File: config.mk
export PLATFORM = asap7
export DESIGN_NAME = msg_udp_filter
export DESIGN_NICKNAME = d
export VERILOG_FILES = /design/src/rtl/msg_udp_filter.sv
export SDC_FILE = /design/constraint.sdc
export NUM_CORES = 1
export LEC_CHECK = 0
export ABC_AREA = 1
export BUFFER_PORTS_ARGS = -buffer_cell BUFx3_ASAP7_75t_R
export CORE_ASPECT_RATIO = 1.75
export CORE_MARGIN = 1
export CORE_UTILIZATION = 50
export CORNER = WC
export DETAILED_ROUTE_END_ITERATION = 8
export GPL_TIMING_DRIVEN = 1
export HOLD_SLACK_MARGIN = 3.0
export PLACE_DENSITY = 0.7
export SYNTH_ARGS = -nofsm -noshare
export SYNTH_HDL_FRONTEND = slang
export SYNTH_SLANG_ARGS = --single-unit
File: constraint.sdc
# times in ps, capacitances in fF
create_clock -name clk -period 1650 [get_ports clk]
set_clock_uncertainty 20 [all_clocks]
set_input_delay 82.5 -clock clk [delete_from_list [all_inputs] [get_ports clk]]
set_output_delay 82.5 -clock clk [all_outputs]
set_load 1 [all_outputs]
File: src/rtl/msg_udp_filter.sv
// Buffers the Eth/IPv4/UDP header of each Avalon-ST message, classifies it against a UDP
// destination port and forwards every beat unchanged with a per-message drop flag.
module msg_udp_filter #(
  parameter int unsigned DATA_W    = 64,
  parameter int unsigned EMPTY_W   = $clog2(DATA_W / 8),
  parameter int unsigned HDR_BEATS = (38 + DATA_W / 8 - 1) / (DATA_W / 8),
  parameter int unsigned CNT_W     = 16
) (
  input  logic               clk,
  input  logic               rst_n,
  input  logic               cfg_en,
  input  logic [15:0]        cfg_port,
  input  logic [DATA_W-1:0]  in_data,
  input  logic               in_valid,
  output logic               in_ready,
  input  logic               in_sop,
  input  logic               in_eop,
  input  logic [EMPTY_W-1:0] in_empty,
  output logic [DATA_W-1:0]  out_data,
  output logic               out_valid,
  input  logic               out_ready,
  output logic               out_sop,
  output logic               out_eop,
  output logic [EMPTY_W-1:0] out_empty,
  output logic               out_drop,
  output logic [CNT_W-1:0]   cnt_pass,
  output logic [CNT_W-1:0]   cnt_filt,
  output logic               err_orphan
);

  localparam int unsigned BPB       = DATA_W / 8;
  localparam int unsigned DEPTH     = HDR_BEATS + 1;
  localparam int unsigned PTR_W     = $clog2(DEPTH);
  localparam int unsigned CNT_FW    = $clog2(DEPTH + 1);
  localparam int unsigned BEAT_W    = $clog2(HDR_BEATS + 1);
  localparam int unsigned DEC_BEAT  = 37 / BPB;
  localparam int unsigned EMPTY_MAX = BPB - 1 - (37 % BPB);
  localparam int unsigned NF        = 6;
  // Header byte offsets: ethertype hi/lo, version+IHL, protocol, UDP dst port hi/lo
  localparam int unsigned HDR_IDX [NF] = '{12, 13, 14, 23, 36, 37};

  typedef enum logic [1:0] {S_IDLE, S_HDR, S_FWD, S_DRAIN} state_t;

  typedef struct packed {
    logic [DATA_W-1:0]  data;
    logic               sop;
    logic               eop;
    logic [EMPTY_W-1:0] empty;
  } beat_t;

  state_t             state_q, state_n;
  beat_t              mem [DEPTH];
  logic [PTR_W-1:0]   wr_ptr_q, rd_ptr_q;
  logic [CNT_FW-1:0]  count_q, count_n;
  logic [BEAT_W-1:0]  beat_q, cur_beat;
  logic [7:0]         hdr_q [NF];
  logic [7:0]         fld [NF];
  logic               drop_q, drop_n;
  logic               push, pop, orphan, hdr_phase, decide, runt, pass;
  logic               out_valid_n, in_ready_n, out_drop_n;

  function automatic logic [PTR_W-1:0] ptr_inc(input logic [PTR_W-1:0] p);
    return (p == PTR_W'(DEPTH - 1)) ? '0 : p + PTR_W'(1);
  endfunction

  assign out_data  = mem[rd_ptr_q].data;
  assign out_sop   = mem[rd_ptr_q].sop;
  assign out_eop   = mem[rd_ptr_q].eop;
  assign out_empty = mem[rd_ptr_q].empty;

  // Next-state, classification and next values of the registered handshake outputs
  always_comb begin
    state_n   = state_q;
    cur_beat  = (state_q == S_IDLE) ? '0 : beat_q;
    push      = in_valid & in_ready & ((state_q != S_IDLE) | in_sop);
    pop       = out_valid & out_ready;
    orphan    = in_valid & in_ready & (state_q == S_IDLE) & ~in_sop;
    hdr_phase = (state_q == S_IDLE) | (state_q == S_HDR);
    decide    = push & hdr_phase & (in_eop | (cur_beat == BEAT_W'(DEC_BEAT)));

    // Header fields: live lane on the beat that carries them, captured copy otherwise
    for (int i = 0; i < int'(NF); i++) begin
      if (cur_beat == BEAT_W'(HDR_IDX[i] / BPB))
        fld[i] = in_data[DATA_W-1-8*(HDR_IDX[i]%BPB) -: 8];
      else
        fld[i] = hdr_q[i];
    end

    runt = in_eop & ((cur_beat < BEAT_W'(DEC_BEAT)) |
                     ((cur_beat == BEAT_W'(DEC_BEAT)) & (in_empty > EMPTY_W'(EMPTY_MAX))));
    pass = ~cfg_en | (~runt & (fld[0] == 8'h08) & (fld[1] == 8'h00) & (fld[2] == 8'h45) &
                      (fld[3] == 8'h11) & ({fld[4], fld[5]} == cfg_port));

    case (state_q)
      S_IDLE, S_HDR: begin
        if (decide)    state_n = in_eop ? S_DRAIN : S_FWD;
        else if (push) state_n = S_HDR;
      end
      S_FWD:   if (push & in_eop) state_n = S_DRAIN;
      S_DRAIN: if (pop & mem[rd_ptr_q].eop) state_n = S_IDLE;
      default: state_n = S_IDLE;
    endcase

    count_n     = count_q + CNT_FW'(push) - CNT_FW'(pop);
    drop_n      = decide ? ~pass : drop_q;
    out_valid_n = ((state_n == S_FWD) | (state_n == S_DRAIN)) & (count_n != '0);
    in_ready_n  = (state_n == S_IDLE) |
                  (((state_n == S_HDR) | (state_n == S_FWD)) & (count_n < CNT_FW'(DEPTH)));
    out_drop_n  = drop_n & out_valid_n;
  end

  always_ff @(posedge clk or negedge rst_n) begin
    if (!rst_n) begin
      state_q    <= S_IDLE;
      wr_ptr_q   <= '0;
      rd_ptr_q   <= '0;
      count_q    <= '0;
      beat_q     <= '0;
      drop_q     <= 1'b0;
      in_ready   <= 1'b0;
      out_valid  <= 1'b0;
      out_drop   <= 1'b0;
      err_orphan <= 1'b0;
      cnt_pass   <= '0;
      cnt_filt   <= '0;
      for (int i = 0; i < int'(NF); i++) hdr_q[i] <= '0;
    end else begin
      state_q    <= state_n;
      count_q    <= count_n;
      drop_q     <= drop_n;
      in_ready   <= in_ready_n;
      out_valid  <= out_valid_n;
      out_drop   <= out_drop_n;
      err_orphan <= orphan;
      if (push) wr_ptr_q <= ptr_inc(wr_ptr_q);
      if (pop)  rd_ptr_q <= ptr_inc(rd_ptr_q);
      if (state_n == S_IDLE)
        beat_q <= '0;
      else if (push & hdr_phase & ~decide)
        beat_q <= cur_beat + BEAT_W'(1);
      if (push & hdr_phase)
        for (int i = 0; i < int'(NF); i++) hdr_q[i] <= fld[i];
      if (decide) begin
        if (pass) cnt_pass <= cnt_pass + CNT_W'(1);
        else      cnt_filt <= cnt_filt + CNT_W'(1);
      end
    end
  end

  // Beat storage; contents are only meaningful where count_q says so
  always_ff @(posedge clk) begin
    if (push) mem[wr_ptr_q] <= {in_data, in_sop, in_eop, in_empty};
  end

endmodule

==> results of run 1 <==
## cells by family after synthesis
| kind of cell | share of synthesized area [%] |
|---|---|
| compound gates | 29.01 |
| flops | 42.68 |
| other cells | 0.01180 |
| xor+xnor | 1.600 |
| simple gates | 19.33 |
| buf+inv | 7.372 |
## worst max-delay path: cells and delay by family (launching register included)
| kind | cells | cell delay, ps |
|---|---|---|
| flip-flops | 1 | 195 |
| buffers and inverters | 3 | 387 |
| AND/OR/NAND/NOR | 6 | 361 |
| AO/OA/AOI/OAI | 1 | 40 |
## layout make-up
class	instances	area (um^2)
inverters	219	9.783
repair buffers	383	31.64
well taps	266	7.757
multi-input cells	1903	185.2
flip-flops and latches	513	158.3
tie cells	99	4.330
clock buffers	41	11.05
fillers	3735	328.0
clock inverters	8	0.8602
## Yosys cell counts, drive strengths merged (2+ instances only)
cell type and instances:
AND2 22, AND3 14, OA21 3, DFFHQN 414
OA211 68, NOR3 7, NAND3 38, INV 219
AOI21 118, XOR2 33, OR2 2, AOI22 2
DFFASRHQN 99, NOR2 525, NAND2 97, BUF 227
XNOR2 4, OAI21 219, AO21 674, OR3 71
## power by group through the flow
stage                     clock (mW)  sequential [mW]  combinational, mW
after CTS                      0.216            0.639              0.784
final                          0.215            0.639              0.780
after global placement             0            0.645              0.767
after floorplan                    0            0.632              0.648
after global routing           0.224            0.648              0.823
after detailed placement           0            0.648              0.775
## timing repair
item	4_1_cts	5_1_grt
setup endpoints to repair	0	0
hold endpoints to repair	486	0
hold buffers	153	0
setup buffers	0	0
## per-layer routing
| metal | track usage, % | up-vias |
|---|---|---|
| M7 | 0 | - |
| M6 | 0 | 0 |
| M5 | 1.684 | 0 |
| M4 | 1.776 | 149 |
| M3 | 25.99 | 1165 |
| M2 | 24.15 | 14210 |
| M1 | - | 9924 |
## worst max path at each step
| stage | cells past startpoint | slack (ps) | endpoint |
|---|---|---|---|
| finish | 10 | 562 | mem[0][53]$_DFFE_PP_ |
| global route | 10 | 530 | mem[0][53]$_DFFE_PP_ |
| CTS | 10 | 583 | mem[0][53]$_DFFE_PP_ |
| detailed placement | 10 | 604 | mem[0][53]$_DFFE_PP_ |
| global placement | 10 | 625 | mem[0][54]$_DFFE_PP_ |
| floorplan | 15 | 989 | cnt_pass[11]$_DFFE_PN0P_ |
## state kept, by name (all words and copies together) (netlist names), 2 cells and up
name	flops
state_q	2
cnt_pass	16
rd_ptr_q	3
wr_ptr_q	3
mem	414
hdr_q	48
beat_q	3
count_q	3
cnt_filt	16
## per-stage QoR
stage               hold slack [ps]  total power, mW  setup slack (ps)  std cells
floorplan                     34.25            1.280             989.1       2961
global placement              81.64            1.413             625.5       3230
detailed placement            83.23            1.423             603.7       3230
CTS                           4.239            1.640             583.0       3432
global route                  4.973            1.695             530.1       3432
finish                        10.89            1.634             562.1       3432
==> results by group, run 1 <==
Setup path
  • WP data arrival: ~1200 ps
  • Worst r2r path cells: 10
  • Crit. End Element: register
  • CP Class: reg -> reg
  • Reg-to-reg endpoint: mem[0][53]$_DFFE_PP_
  • CP Launch Type: register
  • Reg-to-reg slack, setup: ~560 ps
  • Worst r2r src: state_q[1]$_DFF_PN0_
  • Critical-path cell list: AND2x2 > NAND2x1 > NAND3x1 > INVx1 > AND2x2 > AND3x1 > BUFx5 > BUFx2 > NOR2x1 > AO21x1
  • Worst Setup SP: state_q[1]$_DFF_PN0_
  • WP data required: approximately 1800 ps
  • Cell mode on critical path: AND2x2
  • CP peak stage delay: 195 ps
  • Critical path's slowest cell: DFFASRHQNx1
  • Crit path max fanout: between 60 and 70

Pwr
  • Peak VDD IR: between 0.0015 and 0.002 V
  • Leak: around 4300 nW
  • Int Power: around 1.0 mW
  • Sw frac: a little over a third
  • Pwr Density: 3997 nW/um^2
  • Combinational Power Share: between 40% and 50%
  • Seq pwr share: between 30% and 40%
  • Net Sw Power: about 0.58 mW
  • Clk network pwr share: a little over an eighth

Route
  • M4 wire len: about 650 um
  • Drt drc: 0
  • WL final: a little over 8000 um
  • DR vias/cell: 7.415
  • First DRT Iteration DRCs: roughly 600
  • WL/cell: around 2.4 um
  • Total number of vias: around 25000
  • Wl on M2: 2843 um
  • Highest Signal Layer: M5
  • M3 WL: between 4000 and 5000 um
  • TritonRoute pass-1 iters: 4
  • DRT antenna net count: 0

Final layout
  • Fin util: between 50 and 60%
  • Most common cell after layout, fill and taps aside: AO21x1
  • Nets: between 3000 and 4000
  • Area growth, synth to finish: 10.26%
  • Final instance area: ~410 um^2
  • Most frequent cells in the layout: AO21x1 (673), NOR2x1 (524), DFFHQNx1 (414), OAI21x1 (219), INVx1 (212)
  • Ant. Diodes: 0
  • Layout cell share with drive strength beyond 1: 18.29%

Place
  • Input/output buffers: 194
  • DP Area: roughly 390 um^2
  • DP Wirelength: 5152 um
  • Final GP Congestion: approximately 0.55

Global route
  • Vias in the first global route: roughly 24000
  • First-pass GRT wire length: between 10000 and 15000 um
  • Congestion Overflow GR: 0
  • Pin count of the biggest net entering global routing: 90
  • GRT Util Overall: between 10 and 15%

Timing
  • Final setup fails: 0
  • Fmax: slightly above 900 MHz
  • Final hold violations: 0
  • Max-slew headroom: around 6.3%
  • Fin crit share: around 66%
  • Tmin final: approximately 1100 ps
  • Pins Over Slew Limit: 0
  • Unrepaired setup endpoints after global routing: false
  • Worst-margin pin slew: roughly 300 ps
  • Final setup TNS: 0 ps

CTS
  • CTS tree: done
  • Num Clock Sinks: between 500 and 600
  • TritonCTS buffer count: 27
  • Root buffer cell: BUFx8
  • Skew-Pair Late Insertion Delay: 143 ps
  • Htree depth: 1
  • Clock Pin Slew Worst Setup and Hold Paths: slightly below 30 ps
  • CTS Buffer Depth: 3

Synth
  • Post-synthesis sequential area ratio: 42.68%
  • Yosys cell types: 35
  • Synth Area per Inst: between 0.1 and 0.15 um^2
  • Seq cells post-synth: approximately 510
  • Synth top area share: ~33%
  • Post-synthesis async set-or-reset flop share: around 19%
  • Synthesized area: 370.8 um^2
  • Synth Instances: between 2000 and 3000
  • Top FF cell, synth: DFFHQNx1
  • Cell taking the most area after synthesis: DFFHQNx1
  • Ranking of synthesized cells by area: DFFHQNx1 (33%), AO21x1 (16%), NOR2x1 (12%)
  • Synth Warn #: 1

Floorplan
  • Die Footprint: ~860 um^2
  • I/O Pins: 195
  • Die Width: 22.59 um
  • Core outline area: approximately 740 um^2
  • FP Rows: ~130
  • Die H: between 30 and 40 um
  • Initial Util: between 50% and 60%

Worst hold path
  • Hold endpoint: mem[3][37]$_DFFE_PP_
  • Hold WC Path Type: in -> reg
  • Worst hold path cell count: 4
  • Hold path start: in_data[32]

Flow run
  • Max-cap violations: 0

Run status
  • Outcome: completed
Note: power is estimated with default switching activity, not from simulation.
==> run 2, diff against run 1 <==
- ABC_AREA: 1 -> 0
- PLACE_DENSITY: 0.7 -> 0.73
- clock period: 1650 -> 995 ps (I/O delays scaled with it)
==> run 2 against run 1 <==
Net effect: clock power increased by 60%; cell count increased by 4.2%; combinational power is 56% higher; sequential power up 66%; worst setup slack got worse by 460 ps; register-to-register slack got worse by 460 ps; largest power group unchanged.
==> results by group, run 2 <==
Setup path
  • Reg-to-reg slack, setup: 102 ps
  • WP data required: roughly 1100 ps
  • Worst r2r path cells: 9
  • Reg-to-reg endpoint: cnt_pass[5]$_DFFE_PN0P_
  • Worst r2r src: beat_q[2]$_DFFE_PN0P_
  • CP Launch Type: register
  • CP Class: reg -> reg
  • Crit path max fanout: 16
  • WP data arrival: 990 ps
  • Crit. End Element: register

Timing
  • Unrepaired setup endpoints after global routing: false
  • Fmax: roughly 1100 MHz
  • Final hold violations: 0
  • Hold WS: 7.433 ps
  • Pins Over Slew Limit: 0
  • Worst Setup Slack, final: around 100 ps
  • Final setup fails: 0
  • Tmin final: about 890 ps
  • Fin crit share: approximately nine tenths
  • Max-slew headroom: between 10% and 20%
  • Worst-margin pin slew: between 200 and 300 ps
  • Final setup TNS: 0 ps

Flow run
  • Max-cap violations: 0

Global route
  • Pin count of the biggest net entering global routing: 93
  • Congestion Overflow GR: 0
  • GRT Util Overall: about an eighth
  • Vias in the first global route: 24970
  • First-pass GRT wire length: 12870 um

Final layout
  • Area growth, synth to finish: 14.64%
  • Reg area: 158.3 um^2
  • Largest Register: mem
  • Area of the multi-input gates: about 170 um^2
  • Most common cell after layout, fill and taps aside: AO21x1
  • Ant. Diodes: 0
  • Max reg flops: a little over 400
  • Nets: around 3400
  • Layout cell share with drive strength beyond 1: 27.74%
  • Final instance area: just over 400 um^2
  • Regs by FF count: mem: 414 flops, hdr_q: 48 flops
  • Most frequent cells in the layout: AO21x1 (694), NOR2x1 (458), DFFHQNx1 (414), BUFx2 (342), INVx1 (307)
  • Fill count: 3576

Route
  • DR vias/cell: ~7.3
  • Wl on M2: 2811 um
  • Total number of vias: around 26000
  • TritonRoute pass-1 iters: 4
  • WL/cell: between 2 and 2.5 um
  • M3 WL: between 4000 and 5000 um
  • DRT antenna net count: 0
  • WL final: between 8000 and 9000 um
  • M4 wire len: between 700 and 800 um
  • First DRT Iteration DRCs: ~570
  • Drt drc: 0

Pwr
  • Pwr Density: about 6400 nW/um^2
  • Peak VDD IR: around 0.0034 V
  • Leak: approximately 4500 nW

CTS
  • Skew-Pair Late Insertion Delay: around 150 ps
  • CTS tree: done
  • Num Clock Sinks: 513
  • Post-CTS sizing: 0
  • Root buffer cell: BUFx8
  • Clock Pin Slew Worst Setup and Hold Paths: just over 30 ps
  • Htree depth: 1
  • Post-CTS Setup Bufs: 0
  • TritonCTS buffer count: 26
  • CTS Buffer Depth: 3

Synth
  • Post-synthesis async set-or-reset flop share: around 19%
  • Synth top cells by count: AO21x1 (694), NOR2x1 (458), DFFHQNx1 (414)
  • Synth top area share: between 30 and 40%
  • Cell taking the most area after synthesis: DFFHQNx1
  • Seq cells post-synth: 513
  • Synth Warn #: 1
  • Top FF cell, synth: DFFHQNx1
  • Post-synthesis sequential area ratio: between 40% and 50%
  • Yosys cell types: 37
  • Synth Instances: between 2000 and 3000
  • Synth Area per Inst: 0.1257 um^2
  • Most common cell in the netlist: AO21x1
  • Ranking of synthesized cells by area: DFFHQNx1 (34%), AO21x1 (17%), NOR2x1 (11%)
  • Synthesized area: ~360 um^2

Floorplan
  • Die Width: roughly 22 um
  • FP Rows: 130
  • I/O Pins: 195
  • Die Footprint: between 800 and 900 um^2
  • Die H: between 30 and 40 um
  • Core outline area: between 700 and 800 um^2
  • Initial Util: 50.38%

Worst hold path
  • Hold WC Path Type: in -> reg
  • Hold path start: in_data[12]
  • Hold endpoint: mem[5][17]$_DFFE_PP_
  • Worst hold path cell count: 5

Place
  • Final GP Congestion: just under 0.6
  • Dpl ws: 106.5 ps
  • DP Wirelength: between 5000 and 6000 um
  • Input/output buffers: around 190
  • DP Area: 372.5 um^2

Run status
  • Outcome: completed
[run 2: logic make-up after synthesis]
family	Yosys count	synth area share, %
AOI/OAI and AO/OA	901	23.99
xor gates and xnor gates	35	1.609
buffers and inverters	525	8.332
DFF	513	44.55
other	1	0.01231
and+or+nand+nor	851	21.51
[run 2: cell type report]
type                    count  area share [%]
repair buffers            558           10.95
tie cells                  99           1.063
multi-input cells        1787           41.09
inverters                 311           3.362
clock inverters             7          0.1969
well taps                 260           1.862
flip-flops and latches    513           38.86
clock buffers              41           2.613
[run 2: repair_timing]
| action | 4_1_cts | 5_1_grt |
|---|---|---|
| setup endpoints to repair | 0 | 0 |
| hold endpoints to repair | 523 | 5 |
| hold buffers | 318 | 2 |
[run 2: worst max-delay path, cell delays in order (launching register included)]
cell and delay (ps):
DFFASRHQNx1 141, INVx1 99, AND4x1 144, OA211x2 78, OAI22x1 21, OR5x1 75
OR4x1 88, AO21x2 80, OR4x1 69, XNOR2x2 45
[run 2: worst max-delay path by stage]
| stage | from | to | slack [ps] | cells after the start |
|---|---|---|---|---|
| final | beat_q[2]$_DFFE_PN0P_ | cnt_pass[5]$_DFFE_PN0P_ | 102 | 9 |
| after global routing | beat_q[2]$_DFFE_PN0P_ | cnt_pass[6]$_DFFE_PN0P_ | 80 | 9 |
| after CTS | beat_q[2]$_DFFE_PN0P_ | cnt_pass[5]$_DFFE_PN0P_ | 108 | 9 |
| after detailed placement | beat_q[2]$_DFFE_PN0P_ | cnt_pass[6]$_DFFE_PN0P_ | 106 | 9 |
| after global placement | beat_q[2]$_DFFE_PN0P_ | cnt_pass[5]$_DFFE_PN0P_ | 122 | 9 |
| after floorplan | state_q[1]$_DFF_PN0_ | cnt_pass[4]$_DFFE_PN0P_ | 261 | 12 |
[run 2: power by group]
group          total [mW]  internal (mW)  switching (mW)
Clock               0.343          0.179           0.164
Sequential           1.06          0.893           0.165
Combinational        1.22          0.676           0.545
Total                2.63           1.75           0.875
[run 2: through the flow]
| step | power, mW | utilization, % | instances |
|---|---|---|---|
| final | 2.626 | 57.76 | 3576 |
| after global routing | 2.721 | 57.76 | 3576 |
| after CTS | 2.632 | 57.74 | 3574 |
| after detailed placement | 2.246 | 52.83 | 3208 |
| after global placement | 2.225 | 52.83 | 3208 |
| after floorplan | 2.008 | - | 2924 |
[run 2: per-layer routing]
layer | vias up | part of all wire (%) | global-route usage, %
M7 | - | 0 | 0
M6 | 0 | 0 | 0
M5 | 2 | 3.2 | 2.686
M4 | 219 | 8.9 | 1.882
M3 | 1514 | 54 | 27.81
M2 | 14310 | 34 | 25.27
M1 | 10130 | - | -
==> run 3, diff against run 2 <==
- PLACE_DENSITY: 0.73 -> 0.7
- clock period: 995 -> 870 ps (I/O delays scaled with it)
==> run 3 against run 2 <==
Net effect: global-route usage down 0.26 points; total power up 14%; sequential power up 14%; critical path type unchanged; critical endpoint unchanged; largest cell class unchanged.
==> results by group, run 3 (synthesis gave the netlist of run 2 again) <==
Timing
  • Tmin final: ~860 ps
  • Final setup TNS: 0 ps
  • Fmax: 1162 MHz
  • Fin crit share: 98.89%
  • Max-slew headroom: about a tenth
  • Final setup fails: 0
  • Worst-margin pin slew: just under 300 ps
  • Final hold violations: 0
  • Unrepaired setup endpoints after global routing: false
  • Pins Over Slew Limit: 0

CTS
  • Num Clock Sinks: about 510
  • Post-CTS Setup Bufs: 0
  • Htree depth: 1
  • CTS Buffer Depth: 3
  • TritonCTS buffer count: 26
  • CTS tree: done
  • Skew-Pair Late Insertion Delay: 143 ps
  • Root buffer cell: BUFx8
  • Clock Pin Slew Worst Setup and Hold Paths: roughly 27 ps
  • Post-CTS Hold Fix Bufs: 331

Final layout
  • Final instance area: 409.1 um^2
  • Ant. Diodes: 0
  • Fill count: around 3700
  • Area growth, synth to finish: 15.15%
  • Regs by FF count: mem: 414 flops, hdr_q: 48 flops
  • Largest Register: mem
  • Nets: about 3400
  • Max reg flops: between 400 and 500
  • Layout cell share with drive strength beyond 1: around 28%
  • Most common cell after layout, fill and taps aside: AO21x1
  • Most frequent cells in the layout: AO21x1 (694), NOR2x1 (458), DFFHQNx1 (414), BUFx2 (362), INVx1 (307)

Route
  • Wl on M2: between 2000 and 3000 um
  • Drt drc: 0
  • Total number of vias: 25860
  • M3 WL: 4485 um
  • First DRT Iteration DRCs: just over 500
  • WL final: ~8000 um
  • TritonRoute pass-1 iters: 4
  • DRT antenna net count: 0
  • WL/cell: roughly 2.3 um
  • DR vias/cell: roughly 7.2
  • M4 wire len: 691 um

Setup path
  • Worst r2r path cells: 10
  • Critical-path cell list: BUFx2 > AND4x1 > BUFx2 > OA211x2 > OAI22x1 > OR5x1 > OR4x1 > AO21x2 > OR4x1 > XNOR2x2
  • CP Class: reg -> reg
  • WP data arrival: 950 ps
  • Worst r2r src: beat_q[0]$_DFFE_PN0P_
  • CP top delay family: simple AND/OR/NAND/NOR gates
  • Crit. End Element: register
  • Crit path buffers/inverters: 2
  • Crit path max fanout: 14
  • WP data required: around 960 ps
  • Reg-to-reg endpoint: cnt_pass[5]$_DFFE_PN0P_
  • CP Launch Type: register
  • Crit path capture: cnt_pass[5]$_DFFE_PN0P_
  • Worst Setup SP: beat_q[0]$_DFFE_PN0P_
  • CP peak stage delay: between 100 and 150 ps
  • Critical path's slowest cell: DFFASRHQNx1
  • Number of cells on the critical path: 10
  • Reg-to-reg slack, setup: between 9 and 10 ps

Pwr
  • Pwr Density: between 7000 and 8000 nW/um^2
  • Peak VDD IR: ~0.0028 V
  • Leak: approximately 4600 nW

Global route
  • Pin count of the biggest net entering global routing: 97
  • Vias in the first global route: roughly 25000
  • First-pass GRT wire length: approximately 13000 um
  • GRT Util Overall: 11.73%
  • Congestion Overflow GR: 0

Place
  • DP Wirelength: between 5000 and 6000 um
  • Final GP Congestion: 0.5976
  • Input/output buffers: around 190
  • DP Area: about 370 um^2

Worst hold path
  • Hold WC Path Type: in -> async

Floorplan
  • Die Footprint: between 800 and 900 um^2
  • FP Rows: 130
  • I/O Pins: about 200
  • Die Width: ~22 um
  • Die H: around 37 um
  • Initial Util: between 50% and 60%
  • Core outline area: roughly 710 um^2

Flow run
  • Max-cap violations: 0

Run status
  • Outcome: completed
-- run 3: changes by cell type in the layout (fill, tap and decap cells not counted), sizes merged --
cell | before | now
BUF | 599 | 622
INV | 317 | 315
-- run 3: per-stage QoR --
step / hold slack (ps) / setup WS (ps) / std cells / utilization [%] / power, mW
CTS: 3.697 / 30.02 / 3597 / 58.01 / 3.012
global placement: 67.94 / 41.52 / 3218 / 52.95 / 2.547
global route: 3.805 / 5.954 / 3597 / 58.01 / 3.114
detailed placement: 68.21 / 35.28 / 3218 / 52.95 / 2.568
floorplan: -4.748 / 136.4 / 2924 / - / 2.296
finish: 9.294 / 9.628 / 3597 / 58.01 / 3.002
-- run 3: cell type report --
class	count	area (um^2)	share of cell area, %
multi-input cells	1787	167.3	40.91
flip-flops and latches	513	158.3	38.69
repair buffers	579	46.36	11.33
inverters	311	13.69	3.347
clock buffers	43	10.83	2.648
well taps	260	7.582	1.853
tie cells	99	4.330	1.059
clock inverters	5	0.6561	0.1604
-- run 3: layer usage --
layer  global-route usage (%)  up-vias  share of wire (%)
M1                          -    10180                  -
M2                      24.94    14220                 34
M3                      27.52     1323                 55
M4                      1.635      144                8.5
M5                      2.195        2                2.3
M6                          0        0              0.012
M7                          0        -                  0
-- run 3: worst register-to-register path, stage delays in order (launching register included) --
cell	delay, ps
DFFASRHQNx1	130
BUFx2	72
AND4x1	81
BUFx2	67
OA211x2	61
OAI22x1	19
OR5x1	78
OR4x1	96
AO21x2	86
OR4x1	71
XNOR2x2	46
-- run 3: report_power, final --
group          internal, mW  total, mW  switching [mW]  leakage [nW]
logic                 0.776       1.40           0.620          2810
clock network         0.206      0.392           0.186           238
registers              1.02       1.21           0.187          1530
-- run 3: worst min-delay path by stage --
stage / from / to / slack [ps] / cells after the start
finish: rst_n / cnt_filt[5]$_DFFE_PN0P_ / 9 / 6
global route: in_data[11] / mem[4][16]$_DFFE_PP_ / 4 / 5
CTS: in_data[11] / mem[4][16]$_DFFE_PP_ / 4 / 5
detailed placement: in_data[56] / mem[4][61]$_DFFE_PP_ / 68 / 2
global placement: in_data[46] / mem[5][51]$_DFFE_PP_ / 68 / 2
floorplan: rst_n / beat_q[0]$_DFFE_PN0P_ / -5 / 0
